==> src/rtl/axi_pkg.sv <==
// axi_pkg: AXI3 field widths, encodings and the read-slave state type, shared by the read/write slaves.
package axi_pkg;

    localparam int unsigned LEN_W   = 4;
    localparam int unsigned SIZE_W  = 3;
    localparam int unsigned BURST_W = 2;
    localparam int unsigned LOCK_W  = 2;
    localparam int unsigned CACHE_W = 4;
    localparam int unsigned PROT_W  = 3;
    localparam int unsigned RESP_W  = 2;

    localparam logic [BURST_W-1:0] BURST_FIXED = 2'b00;
    localparam logic [BURST_W-1:0] BURST_INCR  = 2'b01;
    localparam logic [BURST_W-1:0] BURST_WRAP  = 2'b10;
    localparam logic [BURST_W-1:0] BURST_RSVD  = 2'b11;

    localparam logic [RESP_W-1:0] RESP_OKAY   = 2'b00;
    localparam logic [RESP_W-1:0] RESP_EXOKAY = 2'b01;
    localparam logic [RESP_W-1:0] RESP_SLVERR = 2'b10;

    localparam logic [LOCK_W-1:0] LOCK_EXCL = 2'b01;

    // Widest supported beat on a 32-bit bus is 4 bytes (size code 2)
    localparam logic [SIZE_W-1:0] SIZE_MAX = 3'd2;

    typedef enum logic [1:0] {
        RD_IDLE  = 2'd0,
        RD_FETCH = 2'd1,
        RD_CAPT  = 2'd2,
        RD_SEND  = 2'd3
    } rd_state_e;

    // WRAP bursts are only legal with 2, 4, 8 or 16 beats
    function automatic logic wrap_len_ok(input logic [LEN_W-1:0] len);
        return (len == 4'd1) || (len == 4'd3) || (len == 4'd7) || (len == 4'd15);
    endfunction

endpackage

==> src/rtl/axi_burst_addr_gen.sv <==
// axi_burst_addr_gen: next beat address for FIXED / INCR / WRAP bursts (purely combinational).
module axi_burst_addr_gen
    import axi_pkg::*;
#(
    parameter int unsigned ADDR_W = 32
) (
    input  logic [ADDR_W-1:0]  cur_addr,
    input  logic [SIZE_W-1:0]  size,
    input  logic [LEN_W-1:0]   len,
    input  logic [BURST_W-1:0] burst,
    output logic [ADDR_W-1:0]  next_addr_c
);

    logic [ADDR_W-1:0] size_bytes;
    logic [ADDR_W-1:0] wrap_bytes;
    logic [ADDR_W-1:0] step_addr;

    // INCR aligns down then steps; WRAP steps and folds back inside the wrap window
    always_comb begin
        size_bytes  = ADDR_W'(1) << size;
        wrap_bytes  = ADDR_W'({1'b0, len} + 5'd1) << size;
        step_addr   = cur_addr + size_bytes;
        next_addr_c = cur_addr;
        case (burst)
            BURST_INCR: next_addr_c = (cur_addr & ~(size_bytes - ADDR_W'(1))) + size_bytes;
            BURST_WRAP: next_addr_c = (cur_addr & ~(wrap_bytes - ADDR_W'(1)))
                                    | (step_addr & (wrap_bytes - ADDR_W'(1)));
            default:    next_addr_c = cur_addr;
        endcase
    end

endmodule

==> src/rtl/axi_read_slave.sv <==
// axi_read_slave: AXI3 read responder, one burst at a time, in front of a 1-cycle-latency memory.
// Build option: AXI_RD_EXCL_EN makes exclusive (ARLOCK=01) good bursts answer EXOKAY.
module axi_read_slave
    import axi_pkg::*;
#(
    parameter int unsigned ID_W   = 4,
    parameter int unsigned ADDR_W = 32,
    parameter int unsigned DATA_W = 32
) (
    input  logic               ACLK,
    input  logic               ARESETn,
    input  logic [ID_W-1:0]    ARID,
    input  logic [ADDR_W-1:0]  ARADDR,
    input  logic [LEN_W-1:0]   ARLEN,
    input  logic [SIZE_W-1:0]  ARSIZE,
    input  logic [BURST_W-1:0] ARBURST,
    input  logic [LOCK_W-1:0]  ARLOCK,
    input  logic [CACHE_W-1:0] ARCACHE,
    input  logic [PROT_W-1:0]  ARPROT,
    input  logic               ARVALID,
    output logic               ARREADY,
    output logic [ID_W-1:0]    RID,
    output logic [DATA_W-1:0]  RDATA,
    output logic [RESP_W-1:0]  RRESP,
    output logic               RLAST,
    output logic               RVALID,
    input  logic               RREADY,
    output logic               mem_rd_req,
    output logic [ADDR_W-1:0]  mem_rd_addr,
    input  logic [DATA_W-1:0]  mem_rd_data,
    output logic               readbusy
);

    rd_state_e          state_q, next_state;
    logic [ADDR_W-1:0]  addr_q, addr_d, next_addr_c, mem_rd_addr_q;
    logic [LEN_W-1:0]   len_q, cnt_q, cnt_d;
    logic [SIZE_W-1:0]  size_q;
    logic [BURST_W-1:0] burst_q;
    logic               err_q;
    logic               arready_q, arready_d, rvalid_q, rvalid_d, rlast_q, rlast_d;
    logic               mem_rd_req_q, mem_rd_req_d, readbusy_q, readbusy_d;
    logic [ID_W-1:0]    rid_q;
    logic [DATA_W-1:0]  rdata_q;
    logic [RESP_W-1:0]  rresp_q, ar_resp_c;
    logic               ar_hs_c, r_hs_c, last_c, ar_err_c;
    logic               unused_ok;

    assign ar_hs_c  = ARVALID & arready_q;
    assign r_hs_c   = rvalid_q & RREADY;
    assign last_c   = (cnt_q == '0);
    assign ar_err_c = (ARBURST == BURST_RSVD) || (ARSIZE > SIZE_MAX)
                   || ((ARBURST == BURST_WRAP) && !wrap_len_ok(ARLEN));
    assign unused_ok = ^{ARCACHE, ARPROT, ARLOCK};

    // Response code chosen once at acceptance and held for the whole burst
    always_comb begin
        ar_resp_c = RESP_OKAY;
`ifdef AXI_RD_EXCL_EN
        if (ARLOCK == LOCK_EXCL) ar_resp_c = RESP_EXOKAY;
`endif
        if (ar_err_c) ar_resp_c = RESP_SLVERR;
    end

    axi_burst_addr_gen #(.ADDR_W(ADDR_W)) u_addr_gen (
        .cur_addr    (addr_q),
        .size        (size_q),
        .len         (len_q),
        .burst       (burst_q),
        .next_addr_c (next_addr_c)
    );

    // State register
    always_ff @(posedge ACLK or negedge ARESETn) begin
        if (!ARESETn) state_q <= RD_IDLE;
        else          state_q <= next_state;
    end

    // Next-state logic; error bursts skip the memory and stream straight from SEND
    always_comb begin
        next_state = state_q;
        case (state_q)
            RD_IDLE:  if (ar_hs_c) next_state = ar_err_c ? RD_SEND : RD_FETCH;
            RD_FETCH: next_state = RD_CAPT;
            RD_CAPT:  next_state = RD_SEND;
            RD_SEND:  if (r_hs_c) next_state = last_c ? RD_IDLE : (err_q ? RD_SEND : RD_FETCH);
            default:  next_state = RD_IDLE;
        endcase
    end

    // Output/datapath next values, decoded from the next state so registers line up with it
    always_comb begin
        cnt_d  = cnt_q;
        addr_d = addr_q;
        if (ar_hs_c) begin
            cnt_d  = ARLEN;
            addr_d = ARADDR;
        end else if (r_hs_c && !last_c) begin
            cnt_d  = cnt_q - LEN_W'(1);
            addr_d = next_addr_c;
        end
        arready_d    = (next_state == RD_IDLE);
        rvalid_d     = (next_state == RD_SEND);
        rlast_d      = (next_state == RD_SEND) && (cnt_d == '0);
        mem_rd_req_d = (next_state == RD_FETCH);
        readbusy_d   = (next_state != RD_IDLE);
    end

    // Burst context, beat counter and registered outputs
    always_ff @(posedge ACLK or negedge ARESETn) begin
        if (!ARESETn) begin
            cnt_q         <= '0;
            addr_q        <= '0;
            len_q         <= '0;
            size_q        <= '0;
            burst_q       <= '0;
            err_q         <= 1'b0;
            arready_q     <= 1'b1;
            rvalid_q      <= 1'b0;
            rlast_q       <= 1'b0;
            mem_rd_req_q  <= 1'b0;
            mem_rd_addr_q <= '0;
            readbusy_q    <= 1'b0;
            rid_q         <= '0;
            rdata_q       <= '0;
            rresp_q       <= RESP_OKAY;
        end else begin
            cnt_q        <= cnt_d;
            addr_q       <= addr_d;
            arready_q    <= arready_d;
            rvalid_q     <= rvalid_d;
            rlast_q      <= rlast_d;
            mem_rd_req_q <= mem_rd_req_d;
            readbusy_q   <= readbusy_d;
            if (mem_rd_req_d) mem_rd_addr_q <= addr_d;
            if (ar_hs_c) begin
                len_q   <= ARLEN;
                size_q  <= ARSIZE;
                burst_q <= ARBURST;
                err_q   <= ar_err_c;
                rid_q   <= ARID;
                rresp_q <= ar_resp_c;
                if (ar_err_c) rdata_q <= '0;
            end else if (state_q == RD_CAPT) begin
                rdata_q <= mem_rd_data;
            end
        end
    end

    assign ARREADY     = arready_q;
    assign RVALID      = rvalid_q;
    assign RLAST       = rlast_q;
    assign RID         = rid_q;
    assign RDATA       = rdata_q;
    assign RRESP       = rresp_q;
    assign mem_rd_req  = mem_rd_req_q;
    assign mem_rd_addr = mem_rd_addr_q;
    assign readbusy    = readbusy_q;

endmodule

==> config.mk <==
export PLATFORM = ihp-sg13g2
export DESIGN_NAME = axi_read_slave
export DESIGN_NICKNAME = d
export VERILOG_FILES = /design/src/rtl/axi_pkg.sv /design/src/rtl/axi_burst_addr_gen.sv /design/src/rtl/axi_read_slave.sv
export SDC_FILE = /design/constraint.sdc
export NUM_CORES = 1
export LEC_CHECK = 0
export BUFFER_PORTS_ARGS = -buffer_cell sg13g2_buf_2
export CORE_ASPECT_RATIO = 1.75
export CORE_UTILIZATION = 60
export DETAILED_ROUTE_END_ITERATION = 12
export PLACE_DENSITY_LB_ADDON = 0.12
export SETUP_SLACK_MARGIN = 0.05
export SYNTH_ARGS = -nofsm -noshare
export SYNTH_HDL_FRONTEND = slang
export SYNTH_HIERARCHICAL = 1
export SYNTH_SLANG_ARGS = --single-unit
==> constraint.sdc <==
create_clock -name ACLK -period 5.4 [get_ports ACLK]
set_clock_uncertainty 0.15 [all_clocks]
set_input_delay 0.27 -clock ACLK [delete_from_list [all_inputs] [get_ports ACLK]]
set_output_delay 0.27 -clock ACLK [all_outputs]
set_load 0.02 [all_outputs]
# Word-level counts from Yosys, hierarchy flattened
# Cells that the tools add are included.
# word_totals
output_inout_bits,75
reg_bits,123
# op_classes
n_lt_le_gt_ge,1
reduce_logical,17
bitwise_logic,8
muxes,15
add_sub_neg,6
eq_ne,14
n_shift,2
# ops
operator,n
$mux W32,5
$and A32 B32 Y32,3
$add A32 B32 Y32,2
$not A32 Y32,2
$pmux W32 S2,1
$sub A32 B1 Y32 const B,2
$or A32 B32 Y32,1
$shl A1 B3 Y32 const A,1
$shl A32 B3 Y32,1
$eq A2 B2 Y1 const B,6
$mux W2,6
$logic_not A4 Y1,2
$mux W4,2
$pmux W2 S4,1
$eq A2 B1 Y1 const B,3
$add A4 B1 Y5 const B,1
$logic_or A1 B1 Y1,5
$eq A4 B1 Y1 const B,1
$eq A4 B2 Y1 const B,1
$eq A4 B3 Y1 const B,1
$eq A4 B4 Y1 const B,1
$logic_not A2 Y1,2
$reduce_bool A2 Y1,2
$sub A4 B1 Y4 const B,1
6 further kinds,10

# Logic depth before layout (Yosys ltp)
# Gate-level depths: netlist of run 1.
# depth
ltp_word,12
ltp_mapped,14
depth_no_buf,11

# Modules after synthesis
# The synthesis of run 1 kept the hierarchy.
# by_module_without_submodules
mod,seq_area_each_um2,area_each_um2,n_inst,cells_each
axi_read_slave,5927.6,9463.9,1,408
axi_burst_addr_gen,0.0,3601.1,1,349

# Worst setup path after synthesis of run 1
# No wires, ideal clock.
# synth_path
path_type,flip-flop to flip-flop
start,register size_q[1]
end,register mem_rd_addr_q[28] (netlist: mem_rd_addr[28])
n_path_buf,2
t_required_ps,5128
slack_ps,3331
setup_time_ps,122
t_arrival_ps,1796
stages_incl_launch_ff,14
cell_sequence,dfrbpq_1 > buf_16 > buf_16 > or2_1 > o21ai_1 > nand4_1 > a221oi_1 > o21ai_1 > nor4_2 > nand4_1 > xnor2_1 > mux2_1 > mux2_1 > mux2_1
# synth_via
elab_chain_cells,8
# synth_rtl
item,line_no,source
"start, declared",axi_read_slave.sv:37,logic [SIZE_W-1:0] size_q;
"start signal, assigned",axi_read_slave.sv:114,size_q <= '0;
"start signal, assigned",axi_read_slave.sv:137,size_q <= ARSIZE;
$shl A1 B3 Y32 or $shl A32 B3 Y32 (tied branches),"axi_burst_addr_gen.sv:20, axi_burst_addr_gen.sv:21",
$sub A32 B1 Y32 (on tied branches),"axi_burst_addr_gen.sv:25, axi_burst_addr_gen.sv:26, axi_burst_addr_gen.sv:27",
$not A32 Y32 (on tied branches),"axi_burst_addr_gen.sv:25, axi_burst_addr_gen.sv:26",
$and A32 B32 Y32 (on tied branches),"axi_burst_addr_gen.sv:25, axi_burst_addr_gen.sv:26",
$add A32 B32 Y32 or $or A32 B32 Y32 (tied branches),"axi_burst_addr_gen.sv:25, axi_burst_addr_gen.sv:27",
$pmux W32 S2 *,axi_burst_addr_gen.sv:24,case (burst)
via next_addr_c[28],axi_read_slave.sv:35,"logic [ADDR_W-1:0] addr_q, addr_d, next_addr_c, mem_rd_addr_q;"
$mux W32 *,axi_read_slave.sv:97,end else if (r_hs_c && !last_c) begin
$mux W32 *,axi_read_slave.sv:94,if (ar_hs_c) begin
via addr_d[28],axi_read_slave.sv:35,
"end signal, assigned",axi_read_slave.sv:134,if (mem_rd_req_d) mem_rd_addr_q <= addr_d;
"end, declared",axi_read_slave.sv:35,
# Mark *: on every way through the listed nets, which the timed path passes. The rest lies on a longest branch.
# A chain may end at the register's enable or synchronous reset.

# Worst setup path after layout of run 1
# Ends and elaborated chain as after synthesis.

==> run_results.csv, run 1 <==
group,metric,value,unit
outcome,run_status,"finished, violations left",
outcome,violations,"fanout limit",
sta,rsz0062_at_grt,"no",
die,die-width,147,microns
synth,syn_inst,757,
routing,route.final.wire_length,34000,microns
routing,detailed_routing_iteration_count_for_the_pre_antenna_repair_pass,5,
power,net_switching_power_figure,1.64,mW
routing,routed_wire_length_per_instance,31.9,microns
clocking,cts_setup_buffers,0,
die,chipHeight,230,microns
power,power_report.internal_total,3.52,mW
grt,first_global_vias,7022,
synth,yosys.area.top_type,"sg13g2_dfrbpq_1",
placement,estimated_wirelength_of_the_detail_placed_design,22400,microns
sta,maxSlewHeadroom,0.700,
power,combinationalPowerShare,0.367,
sta,layout_worst_path_cycle_share,0.511,
routing,detail_route.iter0.violations,705,
placement,port-buffer-count,154,
routing,vias_per_cell,6.81,
clocking,clock_tree.buffer_depth,3,
power,peakVddDrop,5.41,mV
setup_path,timing.setup.critical_path_class,"flip-flop to flip-flop",
clocking,cts_tree,"done",
routing,remaining_drc_errors,0,
synth,synth.top_cells.by_area,"sg13g2_dfrbpq_1 45%, sg13g2_mux2_1 16%, sg13g2_o21ai_1 5.1%, sg13g2_nand2_1 4.4%, sg13g2_xnor2_1 2.9%",
setup_path,worstSetupStartpointType,"flip-flop",
clocking,worst_setup_hold_path_clk_slew,0.03,ns
grt,grt_start_max_net_pins,17,
worst_hold_path,worstHoldPathType,"flip-flop to flip-flop",
clocking,hold_buffers,78,
power,power_per_cell_area,302,mW/mm^2
grt,grt_overflow,0,
die,pin_count,165,
die,floorplan.tapcells,0,
die,floorplan.initialDensity,0.611,
synth,syn_area,0.0131,sq mm
setup_path,crit_arrival,2.84,ns
clocking,cts_resized,0,
cells_and_area,diodes_inserted,0,
flow_run,maxCapViolCount,0,
sta,finalHoldViolations,0,
sta,period_minus_slack,2.76,ns
cells_and_area,area.growth.synth_to_final,30.8,%
clocking,clock_latency,0.36,ns
sta,slew_worst_pin,0.753,ns
setup_path,crit_path_max_fanout,8,
synth,postSynthNetCount,847,
die,die-area,0.0337,sq mm
sta,max_freq,362,MHz
worst_hold_path,worstHoldEndpoint,"RDATA[2]$_DFFE_PN0P_",
power,total_leakage_power,433,nW
die,core_area,0.0214,sq mm
synth,synth_warnings,4,
sta,setup_viols_final,0,
cells_and_area,stdcell_area,0.0171,sq mm
setup_path,cp-end-kind,"flip-flop",
routing,route.vias.total,7241,
sta,fanout_violations,1,
clocking,htree_num_levels,5,
clocking,cts_buffers,49,
grt,number_of_antenna_violations_at_the_first_check_in_global_routing,0,
synth,synth.distinct_cells,36,
power,clock_power_share,0.243,
grt,grt_util_all_layers,0.137,
setup_path,required,5.48,ns
synth,yosys_register_bits,121,
synth,seq_area_frac_synth,0.454,
grt,grt_first_pass_wirelength,51800,microns
clocking,clkSinkCount,121,
sta,finalHoldWorstSlack,0.152,ns
power,sw_frac_of_total,0.318,
placement,dpl_cell_area,0.0143,sq mm
worst_hold_path,worstHoldStart,"RDATA[2]$_DFFE_PN0P_",
sta,finalMaxSlewViolations,0,
clocking,clock_root_buffer,"sg13g2_buf_8",
placement,globalplace.congestion,0.602,
cells_and_area,nNetsFinal,1149,
worst_hold_path,hold_depth,2,
cells_and_area,layout-drive-gt1-share,0.195,
synth,synth_top_area_frac,0.454,
setup_path,worst-r2r-setup-slack,2.64,ns
setup_path,worstReg2RegEnd,"mem_rd_addr[28]$_DFFE_PN0P_",
power,seq_power_share,0.391,
setup_path,length_in_cells_of_the_worst_reg_to_reg_path,13,
sta,sum_of_negative_setup_slack,0,ns
setup_path,reg2reg_from,"size_q[1]$_DFFE_PN0P_",
die,floorplan.rows,51,
synth,synth-main-ff-cell,"sg13g2_dfrbpq_1",
synth,avgSynthCellArea,17.3,sq um
routing,ant_nets,0,
==> registers in the layout, summed over array words and instances (netlist names) <==
register and count:
ARREADY 1, size_q 3, readbusy 1, RVALID 1, RRESP 1, RID 4
addr_q 32, len_q 4, mem_rd_req 1, RLAST 1, burst_q 2, RDATA 32
state_q 2, cnt_q 4, mem_rd_addr 32
==> power groups by stage <==
stage	sequential (mW)	clock (mW)	combinational (mW)
global route	2.05	1.30	2.04
global placement	1.99	0	1.73
CTS	2.00	1.24	1.83
finish	2.02	1.25	1.89
detailed placement	2.00	0	1.78
floorplan	2.07	0	1.26
==> cell usage after synthesis, types with 6 or more instances <==
| cell type | number |
|---|---|
| sg13g2_nand2b_1 | 7 |
| sg13g2_nor2b_1 | 12 |
| sg13g2_o21ai_1 | 73 |
| sg13g2_nand4_1 | 13 |
| sg13g2_nor3_1 | 15 |
| sg13g2_or2_1 | 8 |
| sg13g2_a21o_1 | 11 |
| sg13g2_xor2_1 | 7 |
| sg13g2_and2_1 | 13 |
| sg13g2_a221oi_1 | 14 |
| sg13g2_and4_1 | 6 |
| sg13g2_xnor2_1 | 26 |
| sg13g2_dfrbpq_1 | 121 |
| sg13g2_nor2_1 | 36 |
| sg13g2_buf_2 | 16 |
| sg13g2_buf_1 | 26 |
| sg13g2_and3_1 | 6 |
| sg13g2_or4_1 | 7 |
| sg13g2_nand3_1 | 18 |
| sg13g2_a22oi_1 | 12 |
| sg13g2_mux2_1 | 114 |
| sg13g2_a21oi_1 | 32 |
| sg13g2_nand2_1 | 80 |
| sg13g2_inv_1 | 53 |
==> critical path, stage by stage (launching register included) <==
cell and delay (ns):
sg13g2_dfrbpq_1 0.18, sg13g2_buf_1 0.14, sg13g2_buf_1 0.19, sg13g2_or2_1 0.15
sg13g2_o21ai_1 0.09, sg13g2_nand4_1 0.17, sg13g2_a221oi_1 0.28, sg13g2_o21ai_1 0.24
sg13g2_nor4_2 0.25, sg13g2_nand4_1 0.22, sg13g2_xnor2_1 0.13, sg13g2_mux2_1 0.13
sg13g2_mux2_1 0.14, sg13g2_mux2_1 0.14
==> area by class of cell <==
type / count / area [sq um]
fillers: 766 / 4280
tie cells: 1 / 7.26
inverters: 53 / 288
clock inverters: 7 / 38.1
multi-input cells: 526 / 6110
flip-flops and latches: 121 / 5930
repair buffers: 307 / 3220
clock buffers: 49 / 1500
==> per-layer routing <==
metal   global-route usage  part of all wire  vias up  routed length (microns)
Metal5                   0          0.000029        -                        1
Metal4              0.0244              0.12        2                     4000
Metal3               0.173              0.37      540                    12700
Metal2               0.382              0.51     3372                    17300
Metal1                   -                 -     3327                        -
==> placed cells by master (no fill, tap or decap), types with 7 or more instances in the layout <==
cell	count
sg13g2_xnor2_1	26
sg13g2_or2_1	8
sg13g2_buf_1	75
sg13g2_nand2_1	80
sg13g2_nand4_1	13
sg13g2_dfrbpq_1	121
sg13g2_xor2_1	7
sg13g2_a221oi_1	14
sg13g2_inv_1	60
sg13g2_nor3_1	15
sg13g2_a21oi_1	32
sg13g2_nor2_1	36
sg13g2_a22oi_1	12
sg13g2_dlygate4sd3_1	78
sg13g2_mux2_1	114
sg13g2_nand2b_1	7
sg13g2_o21ai_1	73
sg13g2_a21o_1	11
sg13g2_nor2b_1	12
sg13g2_or4_1	7
sg13g2_buf_8	33
sg13g2_buf_16	16
sg13g2_and2_1	13
sg13g2_nand3_1	18
sg13g2_buf_2	154
==> cell families after synthesis <==
family                    Yosys count  share of synthesized area
and+or+nand+nor                   236                      0.161
AOI/OAI and AO/OA                 142                      0.109
DFF                               121                      0.454
muxes                             115                      0.161
buffers and inverters             109                     0.0778
xor gates and xnor gates           33                     0.0367
other                               1                   0.000555
==> worst max-delay path by stage <==
stage                                        to             startpoint
finish              mem_rd_addr[28]$_DFFE_PN0P_  size_q[1]$_DFFE_PN0P_
floorplan           mem_rd_addr[28]$_DFFE_PN0P_  size_q[1]$_DFFE_PN0P_
global placement     mem_rd_addr[9]$_DFFE_PN0P_  size_q[1]$_DFFE_PN0P_
global route        mem_rd_addr[28]$_DFFE_PN0P_  size_q[1]$_DFFE_PN0P_
detailed placement  mem_rd_addr[28]$_DFFE_PN0P_  size_q[1]$_DFFE_PN0P_
CTS                 mem_rd_addr[28]$_DFFE_PN0P_  size_q[1]$_DFFE_PN0P_
==> per-stage QoR <==
step | power (mW) | std cells | util | worst slack (ns)
floorplan | 3.33 | 757 | - | 3.33
global placement | 3.72 | 930 | 0.668 | 2.83
detailed placement | 3.78 | 930 | 0.668 | 2.76
CTS | 5.07 | 1064 | 0.800 | 2.68
global route | 5.39 | 1064 | 0.800 | 2.44
finish | 5.16 | 1064 | 0.800 | 2.64
Note: power is estimated with default switching activity, not from simulation.
==> run 2, diff against run 1 <==
- CORE_UTILIZATION: 60 -> 56
- clock period: 5.4 -> 2.7 ns (I/O delays scaled with it)
==> run_results.csv, run 2 (synthesis results as in run 1) <==
group,metric,value,unit
routing,detail_route.iter0.violations,562,
die,pin_count,165,
sta,postLayoutSetupSlackWorst,0.194,ns
routing,route.final.wire_length,33600,microns
placement,port-buffer-count,154,
outcome,violations,"fanout limit",
sta,finalHoldViolations,0,
setup_path,critical-path-slowest-cell,"sg13g2_dfrbpq_1",
grt,grt_util_all_layers,0.129,
grt,grt_start_max_net_pins,17,
die,die-width,150,microns
routing,routed_wire_length_per_instance,31.3,microns
placement,estimated_wirelength_of_the_detail_placed_design,22800,microns
sta,finalMaxSlewViolations,0,
sta,period_minus_slack,2.51,ns
die,chipHeight,237,microns
sta,sum_of_negative_setup_slack,0,ns
clocking,htree_num_levels,5,
clocking,clock_latency,0.37,ns
cells_and_area,diodes_inserted,0,
clocking,worst_setup_hold_path_clk_slew,0.02,ns
power,peakVddDrop,9.99,mV
routing,remaining_drc_errors,0,
clocking,clock_root_buffer,"sg13g2_buf_8",
grt,grt_first_pass_wirelength,51300,microns
setup_path,critical_path.cell_chain,"buf_2 -> inv_1 -> buf_1 -> o21ai_1 -> a22oi_1 -> nor2_1 -> nor2_1 -> nor2b_2 -> buf_1 -> and3_1 -> xor2_1 -> mux2_1 -> mux2_1 -> mux2_1",
die,floorplan.tapcells,0,
die,floorplan.rows,53,
cells_and_area,filler_cell_count,921,
clocking,clock_tree.buffer_depth,3,
cells_and_area,nNetsFinal,1159,
sta,max_freq,399,MHz
routing,vias_per_cell,6.68,
routing,metal2_length,17500,microns
cells_and_area,layout-drive-gt1-share,0.200,
routing,detailed_routing_iteration_count_for_the_pre_antenna_repair_pass,5,
sta,slew_worst_pin,0.367,ns
sta,rsz0062_at_grt,"no",
setup_path,crit_path_frequent_cell,"sg13g2_mux2_1",
sta,layout_worst_path_cycle_share,0.928,
grt,number_of_antenna_violations_at_the_first_check_in_global_routing,0,
die,die-area,0.0357,sq mm
setup_path,worstPathBufferInverterCount,4,
clocking,cts_buffers,49,
setup_path,crit_arrival,2.60,ns
placement,globalplace.congestion,0.612,
setup_path,timing.setup.critical_path_class,"flip-flop to flip-flop",
die,floorplan.initialDensity,0.566,
cells_and_area,fin_util,0.746,
cells_and_area,instances_no_fill,1074,
clocking,cts_tree,"done",
setup_path,cp-end-kind,"flip-flop",
routing,ant_nets,0,
die,core_area,0.0231,sq mm
setup_path,required,2.80,ns
sta,fanout_violations,1,
sta,maxSlewHeadroom,0.854,
placement,dp_cells,937,
setup_path,worst_path_dominant_cell_family,"simple AND/OR/NAND/NOR gates",
grt,grt_overflow,0,
flow_run,maxCapViolCount,0,
sta,setup_viols_final,0,
worst_hold_path,worstHoldPathType,"flip-flop to flip-flop",
clocking,clkSinkCount,121,
power,total_leakage_power,528,nW
power,power_per_cell_area,600,mW/mm^2
setup_path,crit_path_max_fanout,8,
outcome,run_status,"finished, violations left",
routing,detailroute.wirelength.metal4,3250,microns
cells_and_area,mostFrequentLayoutCells,"160 x sg13g2_buf_2, 121 x sg13g2_dfrbpq_1, 114 x sg13g2_mux2_1",
placement,dpl_worst_slack,0.277,ns
setup_path,worstSetupStartpointType,"flip-flop",
setup_path,critical-path-max-stage-delay,0.27,ns
cells_and_area,area.growth.synth_to_final,31.7,%
power,total_power,10.3,mW
cells_and_area,mostFrequentLayoutCell,"sg13g2_buf_2",
routing,metal3_wirelength,12800,microns
routing,route.vias.total,7173,
grt,first_global_vias,7069,
-- run 2: path summary, 6_finish.rpt --
kind / startpoint / endpoint / slack [ns] / cells after the start
max in group asynchronous: ARESETn / mem_rd_addr[10]$_DFFE_PN0P_ / 1.32 / 5
setup reg to reg: size_q[1]$_DFFE_PN0P_ / mem_rd_addr[21]$_DFFE_PN0P_ / 0.19 / 14
min in group asynchronous: ARESETn / mem_rd_addr[27]$_DFFE_PN0P_ / 0.25 / 2
hold / removal: RDATA[7]$_DFFE_PN0P_ / RDATA[7]$_DFFE_PN0P_ / 0.14 / 2
hold reg to reg: RDATA[7]$_DFFE_PN0P_ / RDATA[7]$_DFFE_PN0P_ / 0.14 / 2
setup / recovery: size_q[1]$_DFFE_PN0P_ / mem_rd_addr[21]$_DFFE_PN0P_ / 0.19 / 14
-- run 2: what timing repair did --
action	4_1_cts	5_1_grt
resized for setup	0	0
setup buffers	0	1
hold endpoints to repair	118	0
setup endpoints to repair	0	2
hold buffers	80	0
-- run 2: per-stage QoR --
| step | instance area, sq um | hold slack, ns |
|---|---|---|
| 2_1_floorplan | 13100 | 0.0806 |
| 3_3_place_gp | 14400 | 0.137 |
| 3_5_place_dp | 14400 | 0.140 |
| 4_1_cts | 17200 | 0.132 |
| 5_1_grt | 17200 | 0.143 |
| 6_report | 17200 | 0.144 |
-- run 2: power by group --
part	internal, mW	switching (mW)	total (mW)
logic	1.72	2.09	3.81
clock network	1.76	0.720	2.48
registers	3.59	0.442	4.03
total	7.07	3.25	10.3
-- run 2: tightest hold or removal path: stages, from the launching register on --
cell and delay (ns):
sg13g2_dfrbpq_1 0.17, sg13g2_inv_1 0.03, sg13g2_o21ai_1 0.05
-- run 2: metal layers --
| metal | track usage | vias to the layer above | share of wire |
|---|---|---|---|
| Metal5 | 0 | - | 0.00030 |
| Metal2 | 0.344 | 3384 | 0.52 |
| Metal4 | 0.0196 | 2 | 0.097 |
| Metal1 | - | 3348 | - |
| Metal3 | 0.171 | 439 | 0.38 |
-- run 2: layout make-up --
type	instances	area (sq um)	share of cell area
multi-input cells	526	6110	0.355
flip-flops and latches	121	5930	0.344
tie cells	1	7.26	0.000422
clock inverters	7	38.1	0.00221
repair buffers	317	3330	0.194
clock buffers	49	1500	0.0874
inverters	53	288	0.0168
==> run 3, diff against run 2 <==
- SETUP_SLACK_MARGIN: 0.05 -> 0.4
==> run_results.csv, run 3 (synthesis results as in run 1) <==
group,metric,value,unit
setup_path,critical-path-max-stage-delay,0.26,ns
setup_path,worst_path_dominant_cell_family,"simple AND/OR/NAND/NOR gates",
grt,first_global_vias,7074,
clocking,cts_buffers,49,
grt,grt_overflow,0,
setup_path,critical_path.cell_chain,"buf_4 -> inv_1 -> buf_2 -> a221oi_1 -> a221oi_1 -> or3_1 -> a21oi_1 -> nor3_1 -> and4_1 -> or4_1 -> mux2_1 -> mux2_1 -> mux2_1",
cells_and_area,filler_cell_count,918,
clocking,clkSinkCount,121,
sta,layout_worst_path_cycle_share,0.832,
clocking,clock_tree.buffer_depth,3,
clocking,clock_latency,0.37,ns
setup_path,critical-path-slowest-cell,"sg13g2_a221oi_1",
routing,detailed_routing_iteration_count_for_the_pre_antenna_repair_pass,5,
setup_path,worstPathBufferInverterCount,3,
routing,metal2_length,17900,microns
cells_and_area,area.sequential,0.00594,sq mm
setup_path,cp-end-kind,"flip-flop",
placement,port-buffer-count,154,
routing,vias_per_cell,6.63,
cells_and_area,instances_no_fill,1093,
die,pin_count,165,
cells_and_area,layout-drive-gt1-share,0.232,
placement,dpl_cell_area,0.0144,sq mm
grt,grt_first_pass_wirelength,51400,microns
sta,slew_worst_pin,0.373,ns
sta,maxSlewHeadroom,0.851,
clocking,cts_tree,"done",
placement,dp_cells,937,
power,total_power,10.5,mW
routing,top_signal_layer_used,"Metal5",
sta,setup_viols_final,0,
grt,number_of_antenna_violations_at_the_first_check_in_global_routing,0,
sta,fanout_violations,1,
power,power_per_cell_area,601,mW/mm^2
die,floorplan.tapcells,0,
routing,remaining_drc_errors,0,
die,core_area,0.0231,sq mm
sta,period_minus_slack,2.25,ns
routing,detailroute.wirelength.metal4,3290,microns
cells_and_area,multiInputGateArea,0.00615,sq mm
grt,grt_start_max_net_pins,17,
sta,finalHoldWorstSlack,0.144,ns
clocking,htree_num_levels,5,
power,total_leakage_power,514,nW
setup_path,required,2.81,ns
setup_path,crit_arrival,2.35,ns
die,floorplan.initialDensity,0.566,
sta,postLayoutSetupSlackWorst,0.454,ns
routing,metal3_wirelength,12800,microns
cells_and_area,mostFrequentLayoutCell,"sg13g2_buf_2",
routing,routed_wire_length_per_instance,31.1,microns
setup_path,crit_path_max_fanout,8,
grt,grt_util_all_layers,0.129,
cells_and_area,nNetsFinal,1178,
routing,route.vias.total,7246,
setup_path,timing.setup.critical_path_class,"flip-flop to flip-flop",
cells_and_area,stdcell_area,0.0175,sq mm
cells_and_area,fin_util,0.757,
placement,globalplace.congestion,0.612,
routing,ant_nets,0,
cells_and_area,area.growth.synth_to_final,33.8,%
outcome,violations,"fanout limit",
flow_run,maxCapViolCount,0,
clocking,clock_root_buffer,"sg13g2_buf_8",
setup_path,crit_path_frequent_cell,"sg13g2_mux2_1",
die,die-area,0.0357,sq mm
clocking,worst_setup_hold_path_clk_slew,0.03,ns
setup_path,worstSetupStartpointType,"flip-flop",
placement,dpl_worst_slack,0.277,ns
cells_and_area,mostFrequentLayoutCells,"173 x sg13g2_buf_2, 115 x sg13g2_dfrbpq_1, 114 x sg13g2_mux2_1",
power,peakVddDrop,9.97,mV
worst_hold_path,worstHoldPathType,"flip-flop to flip-flop",
routing,detail_route.iter0.violations,653,
routing,route.final.wire_length,34000,microns
die,chipHeight,237,microns
outcome,run_status,"finished, violations left",
sta,finalMaxSlewViolations,0,
sta,sum_of_negative_setup_slack,0,ns
cells_and_area,diodes_inserted,0,
sta,finalHoldViolations,0,
placement,estimated_wirelength_of_the_detail_placed_design,22800,microns
die,floorplan.rows,53,
die,die-width,150,microns
sta,rsz0062_at_grt,"yes",
sta,max_freq,445,MHz
## run 3: changes by cell type in the layout (fill, tap and decap cells not counted), moves of 5 or more
cell / delta
sg13g2_buf_2: +13
sg13g2_buf_4: +5
sg13g2_dfrbpq_1: -6
sg13g2_dfrbpq_2: +6
sg13g2_nor2_1: -5
sg13g2_nor2_2: +5
## run 3: cell type report
cell class / count / share of cell area
Tie cell: 1 / 0.000415
Clock inverter: 7 / 0.00218
Multi-Input combinational cell: 526 / 0.352
Clock buffer: 49 / 0.0860
Inverter: 53 / 0.0169
Sequential cell: 121 / 0.340
Timing Repair Buffer: 336 / 0.203
## run 3: worst register-to-register path, stage delays in order, from the launching register on
cell,delay [ns]
sg13g2_dfrbpq_2,0.23
sg13g2_buf_4,0.14
sg13g2_inv_1,0.05
sg13g2_buf_2,0.14
sg13g2_a221oi_1,0.26
sg13g2_a221oi_1,0.17
sg13g2_or3_1,0.17
sg13g2_a21oi_1,0.07
sg13g2_nor3_1,0.08
sg13g2_and4_1,0.12
sg13g2_or4_1,0.21
sg13g2_mux2_1,0.12
sg13g2_mux2_1,0.13
sg13g2_mux2_1,0.11
## run 3: metal layers
metal | vias to the layer above | global-route usage
Metal5 | - | 0
Metal4 | 2 | 0.0185
Metal1 | 3392 | -
Metal3 | 452 | 0.172
Metal2 | 3400 | 0.345
## run 3: worst paths after layout
path / startpoint / endpoint / slack [ns] / cells past startpoint
setup / recovery: size_q[1]$_DFFE_PN0P_ / mem_rd_addr[7]$_DFFE_PN0P_ / 0.45 / 13
hold / removal: RDATA[7]$_DFFE_PN0P_ / RDATA[7]$_DFFE_PN0P_ / 0.14 / 2
setup reg to reg: size_q[1]$_DFFE_PN0P_ / mem_rd_addr[7]$_DFFE_PN0P_ / 0.45 / 13
hold reg to reg: RDATA[7]$_DFFE_PN0P_ / RDATA[7]$_DFFE_PN0P_ / 0.14 / 2
max in group asynchronous: ARESETn / mem_rd_addr[10]$_DFFE_PN0P_ / 1.31 / 5
min in group asynchronous: ARESETn / mem_rd_addr[27]$_DFFE_PN0P_ / 0.25 / 2
## run 3: power breakdown
group	total [mW]	internal (mW)	switching, mW
Clock	2.49	1.76	0.725
Combinational	3.96	1.83	2.13
Sequential	4.05	3.60	0.452
Total	10.5	7.19	3.31
## run 3: what timing repair did
action                                  in CTS  in global routing
endpoints found under the setup margin      23                 21
gates resized for setup                     15                 24
setup buffers                               10                 10
endpoints found under the hold margin      118                  0
hold buffers                                80                  0
pin swaps                                   11                 10
